`src/rtl/derr_mb_sequencer_pkg.sv`:
```
`default_nettype none
// ============================================================================
// derr_mb_sequencer_pkg : shared lane constants, word types and FSM encoding
// Rev 1.0
// ============================================================================
package derr_mb_sequencer_pkg;

  localparam int DERR_LANE_W = 8;
  localparam int TOP_LANES   = 4;
  localparam int LEFT_LANES  = 4;
  localparam int DERR_LANES  = 6;
  localparam int WORD_W      = DERR_LANE_W * TOP_LANES;
  localparam int DERR_W      = DERR_LANE_W * DERR_LANES;

  localparam int STATE_W = 3;
  localparam logic [STATE_W-1:0] S_IDLE      = 3'd0;
  localparam logic [STATE_W-1:0] S_WAIT_MB   = 3'd1;
  localparam logic [STATE_W-1:0] S_FETCH     = 3'd2;
  localparam logic [STATE_W-1:0] S_RD_WAIT   = 3'd3;
  localparam logic [STATE_W-1:0] S_ISSUE     = 3'd4;
  localparam logic [STATE_W-1:0] S_WAIT_DONE = 3'd5;
  localparam logic [STATE_W-1:0] S_STORE     = 3'd6;
  localparam logic [STATE_W-1:0] S_NEXT      = 3'd7;

  typedef enum logic [STATE_W-1:0] {
    IDLE      = S_IDLE,
    WAIT_MB   = S_WAIT_MB,
    FETCH     = S_FETCH,
    RD_WAIT   = S_RD_WAIT,
    ISSUE     = S_ISSUE,
    WAIT_DONE = S_WAIT_DONE,
    STORE     = S_STORE,
    NEXT      = S_NEXT
  } state_t;

  typedef logic [WORD_W-1:0] word_t;
  typedef logic [DERR_W-1:0] derr_t;

endpackage
`default_nettype wire

```
`src/rtl/derr_mb_sequencer_if.sv`:
```
`default_nettype none
// ============================================================================
// derr_mb_sequencer_if : frame control, top-derr RAM port, datapath and store
// Rev 1.0
// ============================================================================
interface derr_mb_sequencer_if import derr_mb_sequencer_pkg::*; #(
  parameter int XW = 10
) ();

  logic          frame_start;
  logic [XW-1:0] mb_w;
  logic [XW-1:0] mb_h;
  logic          mb_req;
  logic          mb_ack;
  logic          busy;
  logic          frame_done;
  logic          top_rd_en;
  logic [XW-1:0] top_rd_addr;
  word_t         top_rd_data;
  logic          derr_in_valid;
  word_t         top_in;
  word_t         left_in;
  logic          derr_done;
  derr_t         derr_out;
  logic          st_start;
  logic [XW-1:0] st_x;
  derr_t         st_derr;
  word_t         left_derr;

  modport master (
    input  frame_start, mb_w, mb_h, mb_req, top_rd_data, derr_done, derr_out, left_derr,
    output mb_ack, busy, frame_done, top_rd_en, top_rd_addr, derr_in_valid,
           top_in, left_in, st_start, st_x, st_derr
  );

  modport slave (
    output frame_start, mb_w, mb_h, mb_req, top_rd_data, derr_done, derr_out, left_derr,
    input  mb_ack, busy, frame_done, top_rd_en, top_rd_addr, derr_in_valid,
           top_in, left_in, st_start, st_x, st_derr
  );

endinterface
`default_nettype wire

```
`src/rtl/derr_mb_pos_cnt.sv`:
```
`default_nettype none
// ============================================================================
// derr_mb_pos_cnt : raster x/y macroblock position with row wrap and end flags
// Rev 1.0
// ============================================================================
module derr_mb_pos_cnt #(
  parameter int XW = 10
) (
  input  logic          clk,
  input  logic          rst_n,
  input  logic          clear,
  input  logic          advance,
  input  logic [XW-1:0] mb_w,
  input  logic [XW-1:0] mb_h,
  output logic [XW-1:0] x,
  output logic [XW-1:0] y,
  output logic          last_col,
  output logic          last_mb
);

  // Flags are only meaningful for non-zero sizes; zero-size frames never advance.
  assign last_col = (x == mb_w - XW'(1));
  assign last_mb  = last_col && (y == mb_h - XW'(1));

  always_ff @(posedge clk or negedge rst_n) begin
    if (!rst_n) begin
      x <= '0;
      y <= '0;
    end else if (clear) begin
      x <= '0;
      y <= '0;
    end else if (advance) begin
      if (last_col) begin
        x <= '0;
        y <= last_mb ? '0 : y + XW'(1);
      end else begin
        x <= x + XW'(1);
      end
    end
  end

endmodule
`default_nettype wire

```
`src/rtl/derr_mb_sequencer.sv`:
```
`default_nettype none
// ============================================================================
// derr_mb_sequencer : per-macroblock error-diffusion controller (raster walk)
// Rev 1.0
// ============================================================================
module derr_mb_sequencer import derr_mb_sequencer_pkg::*; #(
  parameter int XW     = 10,
  parameter int RD_LAT = 1
) (
  input  logic                clk,
  input  logic                rst_n,
  derr_mb_sequencer_if.master bus
);

  localparam int RDC_W = 2;

  state_t          state;
  logic [XW-1:0]   mb_w_q;
  logic [XW-1:0]   mb_h_q;
  word_t           left_reg;
  word_t           top_reg;
  logic [RDC_W-1:0] rd_cnt;

  logic            mb_ack_q;
  logic            busy_q;
  logic            frame_done_q;
  logic            top_rd_en_q;
  logic [XW-1:0]   top_rd_addr_q;
  logic            derr_in_valid_q;
  word_t           top_in_q;
  word_t           left_in_q;
  logic            st_start_q;
  logic [XW-1:0]   st_x_q;
  derr_t           st_derr_q;

  logic [XW-1:0]   x;
  logic [XW-1:0]   y;
  logic            last_col;
  logic            last_mb;
  logic            pos_clear;
  logic            pos_advance;

  // A frame_start in NEXT restarts the walk, so it must win over the advance.
  assign pos_clear   = bus.frame_start;
  assign pos_advance = (state == NEXT) && !bus.frame_start;

  derr_mb_pos_cnt #(.XW(XW)) u_pos (
    .clk      (clk),
    .rst_n    (rst_n),
    .clear    (pos_clear),
    .advance  (pos_advance),
    .mb_w     (mb_w_q),
    .mb_h     (mb_h_q),
    .x        (x),
    .y        (y),
    .last_col (last_col),
    .last_mb  (last_mb)
  );

  always_ff @(posedge clk or negedge rst_n) begin
    if (!rst_n) begin
      state           <= IDLE;
      mb_w_q          <= '0;
      mb_h_q          <= '0;
      left_reg        <= '0;
      top_reg         <= '0;
      rd_cnt          <= '0;
      mb_ack_q        <= 1'b0;
      busy_q          <= 1'b0;
      frame_done_q    <= 1'b0;
      top_rd_en_q     <= 1'b0;
      top_rd_addr_q   <= '0;
      derr_in_valid_q <= 1'b0;
      top_in_q        <= '0;
      left_in_q       <= '0;
      st_start_q      <= 1'b0;
      st_x_q          <= '0;
      st_derr_q       <= '0;
    end else begin
      mb_ack_q        <= 1'b0;
      frame_done_q    <= 1'b0;
      top_rd_en_q     <= 1'b0;
      derr_in_valid_q <= 1'b0;
      st_start_q      <= 1'b0;

      if (bus.frame_start) begin
        // Also the abort path: any in-flight read or datapath result is dropped.
        mb_w_q   <= bus.mb_w;
        mb_h_q   <= bus.mb_h;
        left_reg <= '0;
        if (bus.mb_w == '0 || bus.mb_h == '0) begin
          frame_done_q <= 1'b1;
          busy_q       <= 1'b0;
          state        <= IDLE;
        end else begin
          busy_q <= 1'b1;
          state  <= WAIT_MB;
        end
      end else begin
        case (state)
          IDLE: begin
            busy_q <= 1'b0;
          end
          WAIT_MB: begin
            if (bus.mb_req) begin
              mb_ack_q <= 1'b1;
              if (y == '0) begin
                top_reg <= '0;
                state   <= ISSUE;
              end else begin
                // Read strobe is visible during FETCH so data lands RD_LAT later.
                top_rd_en_q   <= 1'b1;
                top_rd_addr_q <= x;
                state         <= FETCH;
              end
            end
          end
          FETCH: begin
            rd_cnt <= RDC_W'(1);
            state  <= RD_WAIT;
          end
          RD_WAIT: begin
            if (rd_cnt == RDC_W'(RD_LAT)) begin
              top_reg <= bus.top_rd_data;
              state   <= ISSUE;
            end else begin
              rd_cnt <= rd_cnt + RDC_W'(1);
            end
          end
          ISSUE: begin
            derr_in_valid_q <= 1'b1;
            top_in_q        <= top_reg;
            left_in_q       <= left_reg;
            state           <= WAIT_DONE;
          end
          WAIT_DONE: begin
            if (bus.derr_done) begin
              st_derr_q  <= bus.derr_out;
              st_start_q <= 1'b1;
              st_x_q     <= x;
              state      <= STORE;
            end
          end
          STORE: begin
            state <= NEXT;
          end
          NEXT: begin
            if (last_col) begin
              left_reg <= '0;
              if (last_mb) begin
                frame_done_q <= 1'b1;
                busy_q       <= 1'b0;
                state        <= IDLE;
              end else begin
                state <= WAIT_MB;
              end
            end else begin
              left_reg <= bus.left_derr;
              state    <= WAIT_MB;
            end
          end
          default: begin
            state <= IDLE;
          end
        endcase
      end
    end
  end

  assign bus.mb_ack        = mb_ack_q;
  assign bus.busy          = busy_q;
  assign bus.frame_done    = frame_done_q;
  assign bus.top_rd_en     = top_rd_en_q;
  assign bus.top_rd_addr   = top_rd_addr_q;
  assign bus.derr_in_valid = derr_in_valid_q;
  assign bus.top_in        = top_in_q;
  assign bus.left_in       = left_in_q;
  assign bus.st_start      = st_start_q;
  assign bus.st_x          = st_x_q;
  assign bus.st_derr       = st_derr_q;

endmodule
`default_nettype wire
```
`src/flat_wrapper.sv`:
```
// flat-port wrapper written by rule: the top's interface ports become plain ports
module derr_mb_sequencer_flat import derr_mb_sequencer_pkg::*;
#(
  parameter int XW     = 10,
  parameter int RD_LAT = 1
)
  (clk, rst_n, bus_frame_start, bus_mb_w, bus_mb_h, bus_mb_req, bus_top_rd_data, bus_derr_done, bus_derr_out, bus_left_derr, bus_mb_ack, bus_busy, bus_frame_done, bus_top_rd_en, bus_top_rd_addr, bus_derr_in_valid, bus_top_in, bus_left_in, bus_st_start, bus_st_x, bus_st_derr);
  derr_mb_sequencer_if #(.XW(XW)) bus_i ();
  input  logic clk;
  input  logic rst_n;
  input wire logic [$bits(bus_i.frame_start)-1:0] bus_frame_start;
  input wire logic [$bits(bus_i.mb_w)-1:0] bus_mb_w;
  input wire logic [$bits(bus_i.mb_h)-1:0] bus_mb_h;
  input wire logic [$bits(bus_i.mb_req)-1:0] bus_mb_req;
  input wire logic [$bits(bus_i.top_rd_data)-1:0] bus_top_rd_data;
  input wire logic [$bits(bus_i.derr_done)-1:0] bus_derr_done;
  input wire logic [$bits(bus_i.derr_out)-1:0] bus_derr_out;
  input wire logic [$bits(bus_i.left_derr)-1:0] bus_left_derr;
  output wire logic [$bits(bus_i.mb_ack)-1:0] bus_mb_ack;
  output wire logic [$bits(bus_i.busy)-1:0] bus_busy;
  output wire logic [$bits(bus_i.frame_done)-1:0] bus_frame_done;
  output wire logic [$bits(bus_i.top_rd_en)-1:0] bus_top_rd_en;
  output wire logic [$bits(bus_i.top_rd_addr)-1:0] bus_top_rd_addr;
  output wire logic [$bits(bus_i.derr_in_valid)-1:0] bus_derr_in_valid;
  output wire logic [$bits(bus_i.top_in)-1:0] bus_top_in;
  output wire logic [$bits(bus_i.left_in)-1:0] bus_left_in;
  output wire logic [$bits(bus_i.st_start)-1:0] bus_st_start;
  output wire logic [$bits(bus_i.st_x)-1:0] bus_st_x;
  output wire logic [$bits(bus_i.st_derr)-1:0] bus_st_derr;
  assign bus_i.frame_start = bus_frame_start;
  assign bus_i.mb_w = bus_mb_w;
  assign bus_i.mb_h = bus_mb_h;
  assign bus_i.mb_req = bus_mb_req;
  assign bus_i.top_rd_data = bus_top_rd_data;
  assign bus_i.derr_done = bus_derr_done;
  assign bus_i.derr_out = bus_derr_out;
  assign bus_i.left_derr = bus_left_derr;
  assign bus_mb_ack = bus_i.mb_ack;
  assign bus_busy = bus_i.busy;
  assign bus_frame_done = bus_i.frame_done;
  assign bus_top_rd_en = bus_i.top_rd_en;
  assign bus_top_rd_addr = bus_i.top_rd_addr;
  assign bus_derr_in_valid = bus_i.derr_in_valid;
  assign bus_top_in = bus_i.top_in;
  assign bus_left_in = bus_i.left_in;
  assign bus_st_start = bus_i.st_start;
  assign bus_st_x = bus_i.st_x;
  assign bus_st_derr = bus_i.st_derr;
  derr_mb_sequencer #(.XW(XW), .RD_LAT(RD_LAT)) u_core (.clk(clk), .rst_n(rst_n), .bus(bus_i));
endmodule
```
`config.mk`:
```
export PLATFORM = ihp-sg13g2
export DESIGN_NAME = derr_mb_sequencer_flat
export DESIGN_NICKNAME = d
export VERILOG_FILES = /design/src/rtl/derr_mb_sequencer_pkg.sv /design/src/rtl/derr_mb_sequencer_if.sv /design/src/rtl/derr_mb_pos_cnt.sv /design/src/rtl/derr_mb_sequencer.sv /design/src/flat_wrapper.sv
export SDC_FILE = /design/constraint.sdc
export NUM_CORES = 1
export LEC_CHECK = 0
export ABC_AREA = 1
export BUFFER_PORTS_ARGS = -buffer_cell sg13g2_buf_4
export CAP_MARGIN = 25
export CELL_PAD_IN_SITES_DETAIL_PLACEMENT = 1
export CELL_PAD_IN_SITES_GLOBAL_PLACEMENT = 1
export CORE_MARGIN = 20
export CORE_UTILIZATION = 47
export CTS_BUF_LIST = sg13g2_buf_8
export DETAILED_ROUTE_END_ITERATION = 12
export GPL_ROUTABILITY_DRIVEN = 0
export HOLD_SLACK_MARGIN = 0.1
export PLACE_DENSITY_LB_ADDON = 0.15
export REMOVE_ABC_BUFFERS = 1
export SLEW_MARGIN = 20
export SYNTH_ARGS = -nofsm -noshare
export SYNTH_HDL_FRONTEND = slang
export SYNTH_SLANG_ARGS = --single-unit
```
`constraint.sdc`:
```
create_clock -name clk -period 2.4 [get_ports clk]
set_input_delay 0.12 -clock clk [delete_from_list [all_inputs] [get_ports clk]]
set_output_delay 0.12 -clock clk [all_outputs]
set_load 0.01 [all_outputs]
```
==> flow_results.org, run 1 <==
** Synthesis
- In the synthesized netlist the dominant register cell turns out to be dfrbpq_1.
- In this run, synthesis produced a sequential element count of 247.
- Sorting the synthesized cells by area gives the leading types as dfrbpq_1 63%, o21ai_1 8.1%, nand2_1 7.3%.
- Area fraction in compound gates after synthesis :: 0.0903
- Area share of xor/xnor cells in the synthesized design :: 0.0166
- In the post-synthesis netlist, the cell with the most instances is dfrbpq_1.
- Cell Area, Synth :: 19200 um2
- A synthesized cell averages 18.2 um2.
- Counting every instance in the synthesized netlist gives 1054.
- Proportion of synthesized chip area in sequential cells :: 0.629
- After synthesis, the largest family of logic cells by area is simple AND/OR/NAND/NOR gates.
- Cell taking the most area after synthesis :: dfrbpq_1
- For this run, the number of Yosys warnings is 1.
- Commonest cells in the netlist :: 247 x dfrbpq_1, 194 x nand2_1, 171 x o21ai_1
- Portion of netlist area occupied by mux cells :: 0.0481
- The share of synthesized area in the top cell type comes to 0.629.
- Synth cell types :: 25
- Of the total synthesized cell area, the portion taken by AND, OR, NAND and NOR gates is 0.153.

** Global route
- Total congestion overflow :: 0
- Entering global routing, the biggest net connects 9 pins.
- Number of antenna violations at the first check in global routing :: 0
- GRT Overall Usage :: 0.117
- Wire length of the first global-routing pass :: 77.9 mm
- The via count of the first global-routing pass was between 9000 and 10000.

** Routing
- Final wirelength :: 52.6 mm
- The first TritonRoute pass finished after 4 iterations.
- In the routed layout, each cell is associated on average with a via count of 5.98.
- The detail route stage leaves a number of antenna-violating nets equal to 0.
- After detailed routing, the average wire length per cell comes to 33.7 um.
- In the routed design, unresolved DRC markers number 0.
- Count of vias placed by the detailed router :: 9330
- In this run, the number of DRC markers left after iteration 0 of detailed routing was 507.

** Clock network
- Clock tree root buffer cell :: buf_8
- TritonCTS built the clock tree.
- Buffers inserted during clock tree synthesis total 40.
- The clock passes through at most 3 buffers.
- After clock tree synthesis, the repair step resized 0 gates.
- Clock latency on the worst-skew pair, taken at its later pin, is 280 ps.
- In this run the number of H-tree levels came out at 3.
- The tree built by TritonCTS fans out to 247 sinks.
- After clock tree synthesis, the clock-pin slew on the worst setup and hold paths is 30 ps.

** Pwr
- Of the total power, registers draw 0.596.
- Net switching power :: 2870 uW
- Of the total power, combinational logic draws 0.221.
- Power Internal :: about 9900 uW
- Clock share of power :: 0.184
- Dividing total power by cell area gives a power density of 477 nW/um2.
- Worst vdd ir :: 0.00820 V
- Leak Pwr :: slightly below 0.9 uW
- Of the total power, the share spent switching nets is 0.226.

** Floorplanning
- The floorplan step defined a die boundary enclosing 58700 um2.
- Initial Util :: 0.484
- Number of tapcells :: 0
- # IOs :: 275
- Chip Height :: 242 um
- After floorplanning, the core was divided into 52 placement rows.
- The die is 242 um wide.
- The floorplan step defined a core boundary enclosing 39700 um2.

** Timing
- Period Utilization, post-route :: 0.845
- Clock Skews :: 9.65 ps
- Measured against its own limit, the worst slew margin works out to 0.881.
- For this run, the top clock speed supported by timing is 493 MHz.
- Setup violations remaining at the end of the flow were counted as 0.
- The clock period could shrink to 2030 ps.
- Final Max Slew Viols :: 0
- For the final routed database, the setup TNS stands at 0 ps.
- At the pin with the least slew margin, the transition time is roughly 300 ps.
- Setup repair after global routing left no endpoint under its margin.
- The max-fanout violation count is 0.
- The number of hold violations in the final report was 0.

** Critical path
- CP dominant cell by count :: nand2_2
- STA puts the critical path data required time at roughly 2500 ps.
- Traced cell by cell, the critical path runs through nor3_2, nand3_1, nor2_2, nand3_1, nand2_2, xnor2_1, nor2_1, nand2_1, nand2_2, nor2_2, buf_1, buf_1, nand2_2, o21ai_1.
- The critical path is of the reg2reg type.
- Crit path max fanout :: 7
- Crit. End Element :: register
- Buffers plus inverters on the worst setup path :: 2
- CP Launch Type :: register
- Critical Path Slowest Stage Cell :: dfrbpq_1
- The cell family contributing the most delay on the critical path is simple AND/OR/NAND/NOR gates.
- The largest single stage delay on the critical path is around 240 ps.
- For the worst setup path, the data arrival time is 2160 ps.

** Cells and area
- After the last flow step, the layout net total stands at 1698.
- Layout overhead on the synthesized area :: 38.7%
- Summing all multi-input logic gate instances after layout gives 5930 um2.
- Largest register FFs :: 48
- Finished Cell Area :: around 27000 um2
- Share of layout cells above drive strength 1 :: 0.225
- N_diodes :: 0
- The layout has 2315 filler cells.
- The sequential cells in the finished layout cover a total of approximately 12000 um2.

** Place
- Area after detailed placement :: 23500 um2
- Buffers placed on the I/O ports in this run total 274.
- After legalization and detailed placement, the total HPWL measured 35.4 mm.

** Job
- Max-cap violations in this run came to 0.

** Status
- Result of the run :: finished, final reports clean

** Worst hold path
- Hold crit path type :: in2reg
==> through the flow <==
step	setup WS (ps)	hold WS, ps	utilization	total power (uW)	instances
detailed placement	429	278	0.592	10100	1385
floorplan	-1850	184	-	8530	996
finish	372	135	0.671	12700	1561
global route	127	139	0.671	13200	1561
CTS	398	120	0.671	12600	1561
global placement	531	271	0.592	10000	1385
==> cell type report <==
cell class              count  area share
clock inverters             1    0.000204
flip-flops and latches    247       0.454
repair buffers            523       0.263
clock buffers              41      0.0363
inverters                 119      0.0244
multi-input cells         630       0.222
==> kinds of logic (layout without fill, tap and decap cells) <==
kind of cell,Yosys count,after routing
xor gates and xnor gates,22,22
buffers and inverters,177,684
AOI/OAI and AO/OA,191,191
DFF,247,247
and+or+nand+nor,366,366
muxes,51,51
==> tightest hold or removal path, cell delays in order <==
cell and delay [ps]:
buf_4 100, nor2_1 70, nand2_1 40, a21oi_1 50
==> cell usage in the layout (no fill, tap or decap), types with 2 or more instances in the layout <==
cell type / count
xnor2_1: 17
nor2_2: 4
nand2_2: 24
dlygate4sd3_1: 134
nand2_1: 194
buf_1: 109
nand3_1: 56
a21oi_1: 19
nor2_1: 61
nand4_1: 10
buf_4: 274
nor3_1: 5
buf_8: 41
inv_1: 118
dfrbpq_1: 247
inv_2: 2
mux2_1: 51
nor2b_1: 2
buf_2: 6
xor2_1: 5
o21ai_1: 171
nor4_1: 7
==> per-layer routing <==
layer | vias up | global-route usage | routed length, um
Metal5 | - | 0 | 24
Metal4 | 4 | 0.00290 | 962
Metal3 | 154 | 0.152 | 19500
Metal2 | 4536 | 0.333 | 32100
Metal1 | 4636 | - | -
==> power groups by stage <==
stage | sequential (uW) | combinational (uW) | clock (uW)
floorplan | 7620 | 903 | 0
finish | 7580 | 2810 | 2340
detailed placement | 7580 | 2560 | 0
CTS | 7530 | 2720 | 2300
global placement | 7550 | 2490 | 0
global route | 7650 | 3040 | 2490
==> repair_timing <==
| item | 4_1_cts | 5_1_grt |
|---|---|---|
| setup buffers | 0 | 0 |
| hold buffers | 134 | 0 |
| endpoints found under the hold margin | 134 | 0 |
==> path summary, 6_finish.rpt <==
check | slack (ps) | depth (start not counted) | startpoint | endpoint
max reg2reg | 370 | 14 | u_core.mb_w_q[1] | u_core.left_reg[12]
max | 370 | 14 | u_core.mb_w_q[1] | u_core.left_reg[12]
min in group asynchronous | 440 | 2 | rst_n | u_core.mb_h_q[4]
min | 140 | 4 | bus_frame_start | u_core.state[2]
min reg2reg | 290 | 2 | u_core.rd_cnt[1] | u_core.rd_cnt[1]
max in group asynchronous | 1040 | 6 | rst_n | u_core.top_reg[16]
Power figures use the tool's default switching activity.
==> inputs of run 2 (changes only) <==
--- a/config.mk
+++ b/config.mk
@@ -11,7 +11,7 @@
 export CELL_PAD_IN_SITES_DETAIL_PLACEMENT = 1
 export CELL_PAD_IN_SITES_GLOBAL_PLACEMENT = 1
 export CORE_MARGIN = 20
-export CORE_UTILIZATION = 47
+export CORE_UTILIZATION = 44
 export CTS_BUF_LIST = sg13g2_buf_8
 export DETAILED_ROUTE_END_ITERATION = 12
 export GPL_ROUTABILITY_DRIVEN = 0
==> constraint.sdc (replaced) <==
create_clock -name clk -period 1.9 [get_ports clk]
set_input_delay 0.095 -clock clk [delete_from_list [all_inputs] [get_ports clk]]
set_output_delay 0.095 -clock clk [all_outputs]
set_load 0.01 [all_outputs]
==> run 2 against run 1 <==
Non-clock buffer count grew 27. Clock power grew 24%. Worst hold slack gained 22 ps. Via count shrank 4.0%. Utilization shrank 3.9 points. First-iteration DRC count shrank 26%. Critical path depth grew 3. Combinational power grew 23%. Global-route usage shrank 1.6 points. Fmax grew 13%. Clock-buffer cell count is the same. Power grew 25%. Highest routed layer is now Metal4.
==> flow_results.org, run 2 (synthesis gave the netlist of run 1 again) <==
** Clock network
- The number of buffers added by the clock tree synthesis step was 40 (unchanged).
- The number of sinks handled by clock tree synthesis came to 247 (unchanged).
- CTS Buffer Depth :: 3 (unchanged)
- Source-to-sink clock delay at the later pin of the worst-skew pair :: 280 ps (about the same)
- CTS H-tree lvls :: 3 (unchanged)
- The clock root buffer master is buf_8 (unchanged).
- Clock transition at the register clock pins on the worst setup and hold paths after CTS :: 40 ps (was 30 ps)
- Clock tree from TritonCTS :: built (unchanged)

** Routing
- The highest metal layer with signal wires was Metal4 (was Metal5).
- Post-DR wirelength/cell :: 30.3 um (was 33.7 um)
- Metal2 Routed Length :: 27.4 mm (was 32.1 mm)
- The total iterations of the first detailed-routing run is 4 (unchanged).
- The count of vias placed by the detailed router was 8955 (was 9330).
- The post-route DRC violation count came to 0 (unchanged).
- Routed length on Metal3 :: 19.9 mm (was 19.5 mm)
- Final wirelength :: 48.1 mm (was 52.6 mm)
- Antenna-violating nets left :: 0 (unchanged)
- Vias per std cell :: 5.64 (was 5.98)
- The starting DRC count in detailed routing is 373 (was 507).
- Total Metal4 wirelength after detailed routing :: 724 um (was 962 um)

** Timing
- The clock skew came to 9.49 ps (was 9.65 ps).
- Final hold vios :: 0 (unchanged)
- The final hold slack was 158 ps (was 135 ps).
- The ratio of final minimum period to clock period is 0.946 (was 0.845).
- The normalized max-slew margin came to 0.900 (was 0.881).
- Finish-stage setup viols :: 0 (unchanged)
- Least-Margin Pin Slew :: 252 ps (was 299 ps)
- The final total negative setup slack is 0 ps (unchanged).
- The max-fanout violation count is 0 (unchanged).
- Final Max Slew Viols :: 0 (unchanged)
- The highest achievable clock rate was 556 MHz (was 493 MHz).
- The final period demand of the worst path is 1800 ps (was 2030 ps).

** Global route
- The via count of the first global-routing pass was 9701 (was 9793).
- The maximum number of pins on one net before global-route repair came to 9 (unchanged).
- Wire length of the first global-routing pass :: 72.0 mm (was 77.9 mm)
- Number of antenna violations at the first check in global routing :: 1 (was 0)
- Total congestion overflow :: 0 (unchanged)
- GRT Overall Usage :: 0.101 (was 0.117)

** Cells and area
- The core occupancy in the finished layout came to 0.632 (was 0.671).
- The filler cell count was 2566 (was 2315).
- The final-stage net count is 1725 (was 1698).
- The layout cell share with drive strength beyond 1 was 0.232 (was 0.225).
- N_diodes :: 0 (unchanged)
- Largest register FFs :: 48 (unchanged)
- Commonest cells after routing, fill and taps aside: 277 x buf_4, 245 x dfrbpq_1, 194 x nand2_1 (was 274 x buf_4, 247 x dfrbpq_1, 194 x nand2_1).
- Most common cell after layout, fill and taps aside :: buf_4 (unchanged)
- Layout overhead on the synthesized area :: 40.2% (was 38.7%)

** Floorplanning
- Row count :: 54 (was 52)
- The initial standard-cell utilization of the core came to 0.451 (was 0.484).
- The floorplan die area came to 62000 um2 (was 58700 um2).
- Area of the core :: 42600 um2 (was 39700 um2)
- The die height was 249 um (was 242 um).
- # IOs :: 275 (unchanged)
- The number of tap instances was 0 (unchanged).
- The horizontal extent of the die came to 249 um (was 242 um).

** Critical path
- CP Launch Type :: register (unchanged)
- The sort of element at the end of the critical path was a register (unchanged).
- Worst endpoint data arrival time :: 1960 ps (was 2160 ps)
- Critical path class :: reg2reg (unchanged)
- The highest fanout seen on the critical path came to 6 (was 7).
- Endpoint required time on the critical path :: 2060 ps (was 2530 ps)

** Pwr
- The peak ir drop on the vdd network was 0.00937 V (was 0.00820 V).
- Leak Pwr :: 1.05 uW (was 0.890 uW)
- Total power density per cell area :: 590 nW/um2 (was 477 nW/um2)

** Place
- The count of port buffers added during placement is 274 (unchanged).
- Detail Placement HPWL :: 35.3 mm (was 35.4 mm)

** Status
- Result of the run: finished, final reports clean (unchanged).

** Worst hold path
- The type of the tightest min-delay check is in2reg (unchanged).

** Job
- The max-cap violation count was 0 (unchanged).
## run 2: cell count changes in the layout (fill, tap and decap cells not counted)
cell           previous run  this run
buf_8                    41        45
buf_1                   109       123
dlygate4sd3_1           134       133
dfrbpq_1                247       245
buf_2                     6        13
dfrbpq_2                  0         2
buf_4                   274       277
## run 2: area by class of cell
class                   count  area [um2]  share of cell area
multi-input cells         630        5930               0.220
inverters                 119         651              0.0242
clock inverters             1        5.44            0.000202
flip-flops and latches    247       12100               0.449
repair buffers            550        7300               0.271
clock buffers              41         967              0.0359
## run 2: path summary, 6_finish.rpt
path | end | depth (start not counted) | start | slack, ps
hold reg to reg | u_core.bus.top_in[2] | 2 | u_core.bus.top_in[2] | 290
max in group asynchronous | u_core.bus.st_derr[42] | 5 | rst_n | 970
setup reg to reg | u_core.bus.busy | 17 | u_core.mb_w_q[0] | 100
setup / recovery | u_core.bus.busy | 17 | u_core.mb_w_q[0] | 100
min in group asynchronous | u_core.mb_h_q[9] | 3 | rst_n | 190
hold / removal | u_core.state[1] | 5 | bus_derr_done | 160
## run 2: stage by stage
stage,std cells,setup slack (ps),instance area [um2],power [uW]
2_1_floorplan,996,-2350,18700,10800
3_3_place_gp,1400,145,23700,12700
3_5_place_dp,1401,-19.1,23700,12800
4_1_cts,1576,4.13,26800,15900
5_1_grt,1588,-38.3,27000,16600
6_report,1588,103,27000,15900
## run 2: critical path, cell delays in order (launching register included)
cell and delay, ps:
dfrbpq_2 210, nor3_2 150, nand3_1 190, buf_1 110, buf_1 70, nand2_1 60
xnor2_1 90, nand2_1 60, nor2_1 60, nand2_1 50, nor2_1 60, nand2_1 70
nand2_2 70, buf_2 130, nand3_1 100, buf_4 110, nand3_1 40, nand2_1 50
## run 2: repair_timing
action | in CTS | in global routing
setup endpoints to repair | 4 | 38
hold buffers | 133 | 0
setup buffers | 0 | 12
gates resized for setup | 1 | 9
pin swaps | 0 | 6
endpoints found under the hold margin | 133 | 0
## run 2: routing by layer
layer / GRT usage / vias up
Metal4: 0.00198 / 0
Metal2: 0.265 / 4175
Metal3: 0.149 / 76
Metal5: 0 / -
Metal1: - / 4704
## run 2: where the power goes
group	total (uW)	switching [uW]	internal (uW)
combinational	3460	1590	1880
clock	2900	1300	1590
sequential	9530	528	9000
==> inputs of run 3 (changes only) <==
--- a/config.mk
+++ b/config.mk
@@ -10,6 +10,7 @@
 export CAP_MARGIN = 25
 export CELL_PAD_IN_SITES_DETAIL_PLACEMENT = 1
 export CELL_PAD_IN_SITES_GLOBAL_PLACEMENT = 1
+export CORE_ASPECT_RATIO = 0.5
 export CORE_MARGIN = 20
 export CORE_UTILIZATION = 44
 export CTS_BUF_LIST = sg13g2_buf_8
==> run 3 against run 2 <==
Non-clock buffer count is 12 lower. Clock-buffer cell count stayed put. Register-to-register slack better by 30 ps.
==> flow_results.org, run 3 (synthesis gave the netlist of run 1 again) <==
** Status
- Result of the run :: finished, final reports clean (unchanged)

** Clock network
- Clock transition at the register clock pins on the worst setup and hold paths after CTS :: 30 ps (was 40 ps)
- The clock root buffer master is buf_8 (unchanged).
- The clock latency at the later pin of the worst-skew pair was 280 ps (about the same).
- CTS H-tree lvls :: 3 (unchanged)
- The TritonCTS clock tree was built (unchanged).
- Clk sinks :: 247 (unchanged)
- The number of buffers added by the clock tree synthesis step was 40 (unchanged).
- CTS Buffer Depth :: 3 (unchanged)

** Timing
- Setup repair after global routing left no endpoint under its margin.
- The number of hold violations in the final report was 0 (unchanged).
- The total of endpoints with negative setup slack in the final report came to 0 (unchanged).
- The final period demand of the worst path was 1770 ps (was 1800 ps).
- The highest achievable clock rate came to 566 MHz (was 556 MHz).
- The max-fanout violation count is 0 (unchanged).
- The normalized max-slew margin is 0.888 (was 0.900).
- The worst setup margin was 132 ps (was 103 ps).
- The final total negative setup slack is 0 ps (unchanged).
- The clock skew is 11.1 ps (was 9.49 ps).
- Period Utilization, post-route :: 0.930 (was 0.946)
- The slew at the pin closest to its max-slew limit came to 282 ps (was 252 ps).
- Final Max Slew Viols :: 0 (unchanged)

** Cells and area
- Most common cell after layout, fill and taps aside :: buf_4 (unchanged)
- Largest register FFs :: 48 (unchanged)
- The final instance area was 26900 um2 (was 27000 um2).
- Filler-free cell count of the finished design :: 1576 (was 1588)
- Commonest cells after routing, fill and taps aside :: 280 x buf_4, 247 x dfrbpq_1, 194 x nand2_1 (was 277 x buf_4, 245 x dfrbpq_1, 194 x nand2_1)
- The signed area change from the synthesized netlist to the final layout was 39.7% (was 40.2%).
- Layout net count :: 1713 (was 1725)
- The filler cell count was 2604 (was 2566).
- Share of layout cells above drive strength 1 :: 0.234 (was 0.232)
- N_diodes :: 0 (unchanged)

** Critical path
- The endpoint arrival time on the critical path came to 1900 ps (was 1960 ps).
- The count of buffering cells on the critical path with inverters included came to 2 (was 4).
- The required time reported for the critical path endpoint was 2040 ps (was 2060 ps).
- Worst-case reg-to-reg path depth :: 13 (was 17)
- The highest fanout seen on the critical path is 6 (unchanged).
- The launching point of the worst reg2reg path is u_core.mb_w_q[1] (was u_core.mb_w_q[0]).
- Launch point of the critical path :: u_core.mb_w_q[1] (was u_core.mb_w_q[0])
- Endpoint of the worst register-to-register path :: u_core.u_pos.y[8] (was u_core.bus.busy)
- Critical path class :: reg2reg (unchanged)
- The largest stage delay on the critical path is 230 ps (was 210 ps).
- The startpoint class of the critical path is a register (unchanged).
- The critical path's slowest cell is dfrbpq_1 (was dfrbpq_2).
- Crit-path cells :: nor3_2, nand3_1, nor2_2, nand3_1, buf_2, o21ai_1, nand2_1, nand2_1, nand2_1, nand2_2, buf_1, nand3_1, o21ai_1 (was nor3_2, nand3_1, buf_1, buf_1, nand2_1, xnor2_1, nand2_1, nor2_1, nand2_1, nor2_1, nand2_1, nand2_2, buf_2, nand3_1, buf_4, nand3_1, nand2_1)
- Minimum setup slack among reg-to-reg paths :: 130 ps (was 100 ps)
- Crit. End Element :: register (unchanged)
- Kind of cell with the highest combined delay on the critical path :: simple AND/OR/NAND/NOR gates (unchanged)

** Routing
- Final wirelength :: 48.8 mm (was 48.1 mm)
- The post-route DRC violation count was 0 (unchanged).
- The starting DRC count in detailed routing was 399 (was 373).
- Post-DR wirelength/cell :: 30.9 um (was 30.3 um)
- The total iterations of the first detailed-routing run came to 4 (unchanged).
- Antenna-violating nets left :: 0 (unchanged)
- Vias per std cell :: 5.73 (was 5.64)
- Count of vias placed by the detailed router :: 9037 (was 8955)

** Global route
- The aggregate global routing overflow came to 0 (unchanged).
- Wire length of the first global-routing pass :: 73.7 mm (was 72.0 mm)
- The combined global-route utilization of all metal layers is 0.0990 (was 0.101).
- Number of antenna violations at the first check in global routing :: 1 (unchanged)
- Maximum number of pins on one net before global-route repair :: 9 (unchanged)
- The via count of the first global-routing pass is 9744 (was 9701).

** Pwr
- Leak Pwr :: 1.04 uW (was 1.05 uW)
- The peak ir drop on the vdd network was 0.00719 V (was 0.00937 V).
- Overall power of the completed layout :: 15900 uW (about the same)
- Total power density per cell area :: 593 nW/um2 (was 590 nW/um2)

** Floorplanning
- Area of the core :: 42400 um2 (was 42600 um2)
- The initial standard-cell utilization of the core is 0.453 (was 0.451).
- The horizontal extent of the die came to 336 um (was 249 um).
- The floorplan die area is 63000 um2 (was 62000 um2).
- Row count :: 38 (was 54)
- The count of pins on the block boundary was 275 (unchanged).
- The die height is 188 um (was 249 um).
- Number of tapcells :: 0 (unchanged)

** Place
- Setup WS pre-CTS :: 72.3 ps (was -19.1 ps)
- Detail Placement HPWL :: 35.8 mm (was 35.3 mm)
- Number of placed instances with taps included :: 1395 (was 1401)
- The count of port buffers added during placement was 274 (unchanged).
- The instance area after placement was 23600 um2 (was 23700 um2).

** Worst hold path
- The start point of the worst min-delay path is bus_frame_start (was bus_derr_done).
- Hold crit path type :: in2reg (unchanged)
- Worst hold path stage count :: 4 (was 5)
- The endpoint of the worst hold path was u_core.rd_cnt[0] (was u_core.state[1]).

** Job
- The max-cap violation count was 0 (unchanged).
[run 3: how the worst max path moves through the flow]
stage                          endpoint  depth (start not counted)
global route          u_core.top_reg[0]                         10
CTS                   u_core.u_pos.x[6]                         14
detailed placement  u_core.left_reg[13]                         14
global placement      u_core.u_pos.x[4]                         14
finish                u_core.u_pos.y[8]                         13
floorplan             u_core.top_reg[0]                          6
[run 3: worst reg2reg max path, stage by stage, from the launching register on]
cell and delay, ps:
dfrbpq_1 230, nor3_2 140, nand3_1 150, nor2_2 80, nand3_1 110, buf_2 110
o21ai_1 90, nand2_1 90, nand2_1 50, nand2_1 70, nand2_2 80, buf_1 140
nand3_1 170, o21ai_1 120
[run 3: metrics by stage]
step | utilization | hold slack (ps)
3_3_place_gp | 0.557 | 256
5_1_grt | 0.633 | 126
6_report | 0.633 | 123
2_1_floorplan | - | 159
4_1_cts | 0.632 | 110
3_5_place_dp | 0.557 | 262
[run 3: area by class of cell]
class,instances,area (um2),area share
clock buffer,41,967,0.0360
clock inverter,1,5.44,0.000203
inverter,119,651,0.0243
multi-input combinational,630,5930,0.221
sequential,247,12100,0.451
timing repair buffer,538,7200,0.268
[run 3: repair_timing]
item                                    in CTS  in global routing
setup buffers                                0                  5
gates resized for setup                      0                  3
endpoints found under the setup margin       0                 41
endpoints found under the hold margin      136                  0
hold buffers                               134                  0
[run 3: power by group]
part | switching, uW | internal, uW
registers | 547 | 9000
logic | 1580 | 1870
clock network | 1320 | 1590
total | 3450 | 12500
[run 3: layer usage]
| metal | vias to the layer above | share of wire | GRT usage | routed length, um |
|---|---|---|---|---|
| Metal1 | 4660 | - | - | - |
| Metal2 | 4264 | 0.62 | 0.280 | 30400 |
| Metal3 | 111 | 0.36 | 0.130 | 17500 |
| Metal4 | 2 | 0.019 | 0.00148 | 921 |
| Metal5 | - | 0.00043 | 0 | 21 |
